[src/rtl/alu_issue_pkg.sv]
// alu_issue_pkg: opcode constants, instruction field positions and datapath defaults
// shared by the issue stage, register file and ALU.
package alu_issue_pkg;
    localparam int XLEN_DEF = 32;
    localparam int OP_MSB   = 31;
    localparam int OP_LSB   = 28;
    localparam int RD_MSB   = 27;
    localparam int RD_LSB   = 25;
    localparam int RS1_MSB  = 24;
    localparam int RS1_LSB  = 22;
    localparam int RS2_MSB  = 21;
    localparam int RS2_LSB  = 19;
    localparam int IMM_SEL  = 18;
    localparam int IMM_MSB  = 15;
    localparam int IMM_LSB  = 0;

    typedef enum logic [3:0] {
        OP_ADD = 4'd1,
        OP_SUB = 4'd2,
        OP_AND = 4'd3,
        OP_OR  = 4'd4,
        OP_XOR = 4'd5,
        OP_SLL = 4'd6,
        OP_SRL = 4'd7
    } alu_op_e;

    function automatic logic is_legal(input logic [3:0] op);
        return (op >= OP_ADD) && (op <= OP_SRL);
    endfunction
endpackage

[src/rtl/regfile.sv]
// regfile: NREGS x XLEN registers, two asynchronous read ports, one synchronous
// write port; r0 is hardwired to zero.
module regfile
    import alu_issue_pkg::*;
#(
    parameter int XLEN  = XLEN_DEF,
    parameter int NREGS = 8,
    parameter int AW    = $clog2(NREGS)
) (
    input  logic            clk,
    input  logic            rst_n,
    input  logic [AW-1:0]   raddr1,
    input  logic [AW-1:0]   raddr2,
    output logic [XLEN-1:0] rdata1,
    output logic [XLEN-1:0] rdata2,
    input  logic            we,
    input  logic [AW-1:0]   waddr,
    input  logic [XLEN-1:0] wdata
);
    logic [XLEN-1:0] mem_q [NREGS];
    logic [XLEN-1:0] mem_d [NREGS];

    always_comb begin
        mem_d = mem_q;
        if (we && waddr != '0) mem_d[waddr] = wdata;
    end

    always_ff @(posedge clk or negedge rst_n) begin
        if (!rst_n) begin
            for (int i = 0; i < NREGS; i++) mem_q[i] <= '0;
        end else begin
            mem_q <= mem_d;
        end
    end

    assign rdata1 = (raddr1 == '0) ? '0 : mem_q[raddr1];
    assign rdata2 = (raddr2 == '0) ? '0 : mem_q[raddr2];
endmodule

[src/rtl/alu_issue.sv]
// alu_issue: decodes one instruction per cycle, reads operands (with writeback
// bypass) and holds them in a valid/ready output register for the ALU.
module alu_issue
    import alu_issue_pkg::*;
#(
    parameter int XLEN  = XLEN_DEF,
    parameter int NREGS = 8
) (
    input  logic            clk,
    input  logic            rst_n,
    input  logic            in_valid,
    output logic            in_ready,
    input  logic [31:0]     instr,
    input  logic            wb_en,
    input  logic [2:0]      wb_addr,
    input  logic [XLEN-1:0] wb_data,
    output logic            out_valid,
    input  logic            out_ready,
    output logic [XLEN-1:0] operand1,
    output logic [XLEN-1:0] operand2,
    output logic [3:0]      opcode,
    output logic [2:0]      out_rd,
    output logic            illegal
);
    localparam int AW = $clog2(NREGS);

    logic [3:0]      op_f;
    logic [2:0]      rd_f, rs1_f, rs2_f;
    logic            use_imm;
    logic [15:0]     imm_f;
    logic            unused_bits;
    logic [XLEN-1:0] rd1, rd2, op1_byp, op2_sel;
    logic            fire_in, fire_out, legal;

    logic            valid_q, valid_d, illegal_q, illegal_d;
    logic [XLEN-1:0] op1_q, op1_d, op2_q, op2_d;
    logic [3:0]      opc_q, opc_d;
    logic [2:0]      rd_q, rd_d;

    assign op_f        = instr[OP_MSB:OP_LSB];
    assign rd_f        = instr[RD_MSB:RD_LSB];
    assign rs1_f       = instr[RS1_MSB:RS1_LSB];
    assign rs2_f       = instr[RS2_MSB:RS2_LSB];
    assign use_imm     = instr[IMM_SEL];
    assign imm_f       = instr[IMM_MSB:IMM_LSB];
    assign unused_bits = ^instr[17:16];

    regfile #(.XLEN(XLEN), .NREGS(NREGS), .AW(AW)) u_rf (
        .clk    (clk),
        .rst_n  (rst_n),
        .raddr1 (AW'(rs1_f)),
        .raddr2 (AW'(rs2_f)),
        .rdata1 (rd1),
        .rdata2 (rd2),
        .we     (wb_en),
        .waddr  (AW'(wb_addr)),
        .wdata  (wb_data)
    );

    assign in_ready = !valid_q || out_ready;
    assign fire_in  = in_valid && in_ready;
    assign fire_out = valid_q && out_ready;
    assign legal    = is_legal(op_f);

    // Same-cycle writeback wins over the array, which only updates at the edge.
    assign op1_byp = (wb_en && wb_addr == rs1_f && rs1_f != '0) ? wb_data : rd1;
    assign op2_sel = use_imm ? XLEN'(imm_f)
                   : (wb_en && wb_addr == rs2_f && rs2_f != '0) ? wb_data : rd2;

    always_comb begin
        valid_d   = valid_q;
        op1_d     = op1_q;
        op2_d     = op2_q;
        opc_d     = opc_q;
        rd_d      = rd_q;
        illegal_d = fire_in && !legal;
        if (fire_in && legal) begin
            valid_d = 1'b1;
            op1_d   = op1_byp;
            op2_d   = op2_sel;
            opc_d   = op_f;
            rd_d    = rd_f;
        end else if (fire_out) begin
            valid_d = 1'b0;
        end
    end

    always_ff @(posedge clk or negedge rst_n) begin
        if (!rst_n) begin
            valid_q   <= 1'b0;
            illegal_q <= 1'b0;
            op1_q     <= '0;
            op2_q     <= '0;
            opc_q     <= '0;
            rd_q      <= '0;
        end else begin
            valid_q   <= valid_d;
            illegal_q <= illegal_d;
            op1_q     <= op1_d;
            op2_q     <= op2_d;
            opc_q     <= opc_d;
            rd_q      <= rd_d;
        end
    end

    assign out_valid = valid_q;
    assign illegal   = illegal_q;
    assign operand1  = op1_q;
    assign operand2  = op2_q;
    assign opcode    = opc_q;
    assign out_rd    = rd_q;
endmodule

[config.mk]
export PLATFORM = ihp-sg13g2
export DESIGN_NAME = alu_issue
export DESIGN_NICKNAME = d
export VERILOG_FILES = /design/src/rtl/alu_issue_pkg.sv /design/src/rtl/regfile.sv /design/src/rtl/alu_issue.sv
export SDC_FILE = /design/constraint.sdc
export NUM_CORES = 1
export LEC_CHECK = 0
export ABC_AREA = 1
export BUFFER_PORTS_ARGS = -buffer_cell sg13g2_buf_2
export CAP_MARGIN = 0
export CORE_UTILIZATION = 60
export DETAILED_ROUTE_END_ITERATION = 12
export PLACE_DENSITY = 0.82
export SLEW_MARGIN = 5
export SYNTH_ARGS = -nofsm -noshare
export SYNTH_HDL_FRONTEND = slang
export SYNTH_SLANG_ARGS = --single-unit
[constraint.sdc]
create_clock -name clk -period 1.4 [get_ports clk]
set_input_delay 0.14 -clock clk [delete_from_list [all_inputs] [get_ports clk]]
set_output_delay 0.14 -clock clk [all_outputs]
set_load 0.005 [all_outputs]
==> results_dict.tcl, run 1 <==
set metrics [dict create \
    path_class "flip-flop to flip-flop" \
    tns_ps 0 \
    holdPathStages 3 \
    dr.first_iter.drc_count 1413 \
    grt_pass1_vias 16800 \
    cp_max_fo 8 \
    clkLatencyLatePin_ps 310 \
    timing.fmax_mhz 803 \
    power.share.clock_pct 28.8 \
    dieArea_um2 70900 \
    sequentialPowerShare_pct 56.4 \
    seq_area_frac_synth_pct 45.4 \
    drt-total-wl_um 77300 \
    drc 0 \
    mostFrequentLayoutCells "nand2_1, o21ai_1, dfrbpq_1" \
    slew-limit-headroom_pct 83.3 \
    netlist-cell-type-count 25 \
    timing.rr.end "operand1[8]$_DFFE_PN0P_" \
    metal4_usage_pct 1.46 \
    switching_share_pct 21.8 \
    crit_required_ps 1580 \
    cts_buffers 47 \
    maxCapViolations 0 \
    post-route-min-period_ps 1250 \
    cp-start-kind "flip-flop" \
    fin_skew_ps 12.7 \
    critPathCaptureType "flip-flop" \
    ant_nets 0 \
    synth_top_area_share_pct 45.4 \
    timing.hold.ws_ps 16.6 \
    worstMarginPinSlew_ps 419 \
    cts_tree "built" \
    synth_area_leaders "dfrbpq_1, nand2_1, o21ai_1" \
    worst-endpoint-arrival_ps 1430 \
    grt_pass1_wl_um 118000 \
    syn_nets 2495 \
    cts.sinks 297 \
    fin_util_pct 70.0 \
    grt_util_metal3_pct 21.8 \
    synth_cells 2423 \
    via_per_inst 6.42 \
    layout.nets 2849 \
    max-vdd-ir-drop_mv 14.2 \
    syn2layout_area_growth_pct 14.3 \
    postSynthAreaPerCell_um2 13.2 \
    final_cell_area_um2 36700 \
    hp-start "wb_data[3]" \
    placed_cell_area_um2 34300 \
    min_path_type "input port to flip-flop" \
    ff2ff_setup_slack_ps 150 \
    p_leak_uw 1.24 \
    dpl.hpwl_um 59800 \
    initial_utilization_pct 61.2 \
    antenna_found_initial 0 \
    rr_worst_depth 9 \
    vias 17800 \
    setup_viol 0 \
    p_sw_uw 5500 \
    p_comb_share_pct 14.8 \
    finalHoldViolCount 0 \
    io_buffers 143 \
    drv_fanout 0 \
    h-tree-depth 3 \
    gr-usage-metal2_pct 34.2 \
    intPower_uw 19700 \
    num-fill-cells 2480 \
    die_h_um 266 \
    multi_input_area_um2 14600 \
    track_usage_pct 14.0 \
    pin_count 146 \
    drive_gt1_share_pct 14.7 \
    ys_ff_latch 297 \
    clk_pin_slew_ps 30 \
    gp_congestion 0.487 \
    yosysWarningCount 1 \
    yosysTopAreaCell "dfrbpq_1" \
    max-clock-path-buffers 3 \
    diodes 0 \
    busiest_layer "Metal2" \
    layout_commonest_cell "nand2_1" \
    core_um2 52400 \
    synthesis.area_um2 32100 \
    first_pass_iters 6 \
    grt_max_degree 9 \
    taps 0 \
    clockRootBuffer "buf_8" \
    reg2reg_from "out_valid$_DFFE_PN0P_" \
    finalMaxSlewViolations 0 \
    die_w_um 266 \
    rows 60 \
    synthFlopType "dfrbpq_1" \
    p_per_area_nw_per_um2 687 \
    grt-ovfl-total 0 \
    outcome "finished clean" \
    wl_per_cell_um 27.8 \
    hold_end "u_rf.mem_q[3]$_DFFE_PN0P_" \
    post-route-period-util_pct 89.0 \
    rsz0062_at_grt "no" \
    ff_latch_area_um2 14500 \
    total_power_uw 25200 \
]
[cell families after synthesis]
group	count (synthesis)	synth area share, %
muxes	6	0.339
AOI/OAI and AO/OA	500	14.2
DFF	297	45.4
xor gates and xnor gates	4	0.181
buffers and inverters	351	9.12
and+or+nand+nor	1265	30.8
[worst max-delay path by stage]
stage,startpoint,slack (ps),endpoint
2_1_floorplan,instr[19],330,operand2[10]$_DFFE_PN0P_
3_5_place_dp,instr[23],-140,operand1[4]$_DFFE_PN0P_
6_report,out_valid$_DFFE_PN0P_,150,operand1[8]$_DFFE_PN0P_
5_1_grt,out_valid$_DFFE_PN0P_,3,operand1[7]$_DFFE_PN0P_
3_3_place_gp,instr[23],-110,operand1[6]$_DFFE_PN0P_
4_1_cts,out_valid$_DFFE_PN0P_,20,operand1[30]$_DFFE_PN0P_
[power groups by stage]
stage	sequential, µW	combinational, µW	clock, µW
detailed placement	14200	3590	0
global route	14300	4140	7500
global placement	14200	3440	0
floorplan	14000	2310	0
CTS	14200	3650	7230
finish	14200	3740	7250
[sequential cells by signal, summed over array words and instances, names as in the netlist]
register    flops
u_rf.mem_q    224
opcode          4
out_rd          3
operand1       32
out_valid       1
illegal         1
operand2       32
[per-layer routing]
metal	wire length [µm]	up-vias
Metal5	57	-
Metal4	6550	12
Metal3	33800	923
Metal2	36900	8301
Metal1	-	8599
[cell type report]
| class | instances | share of cell area (%) |
|---|---|---|
| Clock inverter | 1 | 0.0148 |
| Clock buffer | 50 | 5.65 |
| Timing Repair Buffer | 499 | 12.4 |
| Sequential cell | 297 | 39.7 |
| Multi-Input combinational cell | 1775 | 39.8 |
| Inverter | 157 | 2.43 |
[stage by stage]
stage / setup slack [ps] / std cells
detailed placement: -144 / 2712
global route: 2.94 / 2779
finish: 154 / 2779
global placement: -106 / 2710
CTS: 16.3 / 2772
floorplan: 334 / 2423
[synthesized netlist by cell type, types with 2 or more instances]
cell,instances
nand2_1,802
o21ai_1,352
dfrbpq_1,297
nor2_1,199
inv_1,151
a21oi_1,147
nand2_2,123
buf_2,84
buf_1,80
nand3_1,66
nand2b_1,35
nor2b_1,19
nor3_1,17
buf_8,15
buf_4,11
mux2_1,6
buf_16,4
xnor2_1,4
inv_4,3
inv_2,2
nor2_2,2
[worst max-delay path, cell delays in order (launching register included)]
cell      delay, ps
dfrbpq_1        180
nand2b_1         60
nand2_1          60
inv_1            50
nand2b_1        170
buf_2           170
buf_2           140
buf_2           130
a21oi_1          80
a21oi_1          80
[repair_timing]
item	in CTS	in global routing
hold endpoints to repair	9	5
hold buffers	9	5
setup buffers	0	2
endpoints found under the setup margin	0	8
gates resized for setup	0	1
Note: power is estimated with default switching activity, not from simulation.
==> run 2: changes to the inputs <==
--- a/config.mk
+++ b/config.mk
@@ -10,8 +10,9 @@
 export CAP_MARGIN = 0
 export CORE_UTILIZATION = 60
 export DETAILED_ROUTE_END_ITERATION = 12
-export PLACE_DENSITY = 0.82
+export PLACE_DENSITY = 0.93
 export SLEW_MARGIN = 5
 export SYNTH_ARGS = -nofsm -noshare
 export SYNTH_HDL_FRONTEND = slang
+export SYNTH_HIERARCHICAL = 1
 export SYNTH_SLANG_ARGS = --single-unit
==> results_dict.tcl, run 2 <==
set metrics [dict create \
    finalMaxSlewViolations 0 \
    yosysTopAreaCell "dfrbpq_1" \
    clockRootBuffer "buf_8" \
    setup_ws_ps 85.8 \
    rows 64 \
    total_power_uw 25700 \
    clkLatencyLatePin_ps 320 \
    critPathCaptureType "flip-flop" \
    yosys-top-cells-count "nand2_1, dfrbpq_1, o21ai_1" \
    synth_area_leaders "dfrbpq_1, nand2_1, o21ai_1" \
    worst-endpoint-arrival_ps 1490 \
    timing.fmax_mhz 761 \
    first_pass_iters 7 \
    timing.hold.ws_ps 21.6 \
    synthesis.area_um2 35700 \
    grt-ovfl-total 0 \
    dieArea_um2 77800 \
    clk_pin_slew_ps 30 \
    drive_gt1_share_pct 17.3 \
    setup_viol 0 \
    cp-start-kind "flip-flop" \
    crit_required_ps 1570 \
    h-tree-depth 3 \
    dpl.hpwl_um 62500 \
    p_per_area_nw_per_um2 655 \
    pin_count 146 \
    path_class "flip-flop to flip-flop" \
    slew-limit-headroom_pct 87.9 \
    p_leak_uw 1.54 \
    finalHoldViolCount 0 \
    drc 0 \
    die_w_um 279 \
    seq_area_frac_synth_pct 40.8 \
    core_um2 58900 \
    num-fill-cells 2706 \
    synthFlopType "dfrbpq_1" \
    pre_cts_ws_ps -115 \
    grt_pass1_wl_um 128000 \
    layout_commonest_cell "nand2_1" \
    dr.first_iter.drc_count 1854 \
    post-route-period-util_pct 93.9 \
    layout.nets 3168 \
    cp_max_fo 8 \
    drt-total-wl_um 84200 \
    grt_pass1_vias 18400 \
    largest_reg_flops 224 \
    max-clock-path-buffers 3 \
    cts.sinks 297 \
    synth_cells 2695 \
    drv_fanout 0 \
    die_h_um 279 \
    ff2ff_setup_slack_ps 90 \
    initial_utilization_pct 60.6 \
    fin_skew_ps 12.8 \
    cts_buffers 47 \
    ys_ff_latch 297 \
    vias 19800 \
    grt_max_degree 9 \
    cts_tree "built" \
    gp_congestion 0.503 \
    fin_util_pct 66.7 \
    min_path_type "input port to flip-flop" \
    syn2layout_area_growth_pct 10.1 \
    outcome "finished clean" \
    antenna_found_initial 0 \
    track_usage_pct 13.8 \
    regMostFlops "u_rf/mem_q" \
    postSynthAreaPerCell_um2 13.2 \
    netlist-cell-type-count 27 \
    max-vdd-ir-drop_mv 17.9 \
    taps 0 \
    yosysWarningCount 4 \
    io_buffers 143 \
    wl_per_cell_um 27.2 \
    diodes 0 \
    ant_nets 0 \
    via_per_inst 6.39 \
    mostFrequentLayoutCells "nand2_1, dfrbpq_1, buf_1" \
    worstMarginPinSlew_ps 302 \
    maxCapViolations 0 \
    yosysMostFrequentCell "nand2_1" \
    post-route-min-period_ps 1310 \
    syn_nets 2767 \
    synth_top_area_share_pct 40.8 \
]
## run 2: logic make-up (layout without fill, tap and decap cells)
| kind of cell | after synthesis | count (layout) | synth area share (%) |
|---|---|---|---|
| and+or+nand+nor | 1750 | 1750 | 39.2 |
| buffers and inverters | 394 | 797 | 13.4 |
| DFF | 297 | 297 | 40.8 |
| AOI/OAI and AO/OA | 246 | 246 | 6.25 |
| muxes | 6 | 6 | 0.305 |
| xor gates and xnor gates | 2 | 2 | 0.0814 |
## run 2: worst max-delay path, cell delays in order (launching register included)
cell and delay, ps:
dfrbpq_1 180, nand2b_1 90, nand2_2 90, nor2_1 180, buf_2 190, buf_1 180
nor2b_1 80, a21oi_1 90, nand2_1 110
## run 2: worst paths after layout
kind                                             from                           to  depth (start not counted)
worst max-delay path            out_valid$_DFFE_PN0P_      operand2[0]$_DFFE_PN0P_                          8
worst min-delay path                      wb_data[27]   u_rf/mem_q[27]$_DFFE_PN0P_                          3
worst max register to register  out_valid$_DFFE_PN0P_      operand2[0]$_DFFE_PN0P_                          8
worst min register to register  opcode[3]$_DFFE_PN0P_        opcode[3]$_DFFE_PN0P_                          1
max in group asynchronous                       rst_n   u_rf/mem_q[88]$_DFFE_PN0P_                          5
min in group asynchronous                       rst_n  u_rf/mem_q[175]$_DFFE_PN0P_                          1
## run 2: what timing repair did
item | in CTS | in global routing
hold buffers | 8 | 7
resized for setup | 0 | 0
setup buffers | 0 | 0
endpoints found under the hold margin | 8 | 7
## run 2: metrics by stage
| stage | instances | setup TNS [ps] | instance area (µm²) |
|---|---|---|---|
| floorplan | 2695 | 0 | 35700 |
| global placement | 3029 | 0 | 37000 |
| detailed placement | 3032 | -421 | 37000 |
| global route | 3098 | -48.1 | 39300 |
| CTS | 3091 | 0 | 39200 |
| finish | 3098 | 0 | 39300 |
## run 2: layout make-up
type / count / area, µm² / share of cell area (%)
Inverter: 222 / 1290 / 3.29
Clock buffer: 50 / 2070 / 5.27
Sequential cell: 297 / 14500 / 37.0
Multi-Input combinational cell: 2004 / 16300 / 41.6
Clock inverter: 1 / 5.44 / 0.0139
Timing Repair Buffer: 524 / 5040 / 12.8
## run 2: power by group
part           switching (µW)  total (µW)  internal, µW
sequential                744       14300         13600
combinational            2460        4150          1690
clock                    2570        7280          4710
## run 2: layer usage
metal | vias up | wire length (µm) | share of wire [%] | track usage (%)
Metal3 | 1454 | 34900 | 41 | 20.3
Metal1 | 9259 | - | - | -
Metal4 | 11 | 9740 | 12 | 1.25
Metal2 | 9086 | 39500 | 47 | 35.3
Metal5 | - | 108 | 0.13 | 0
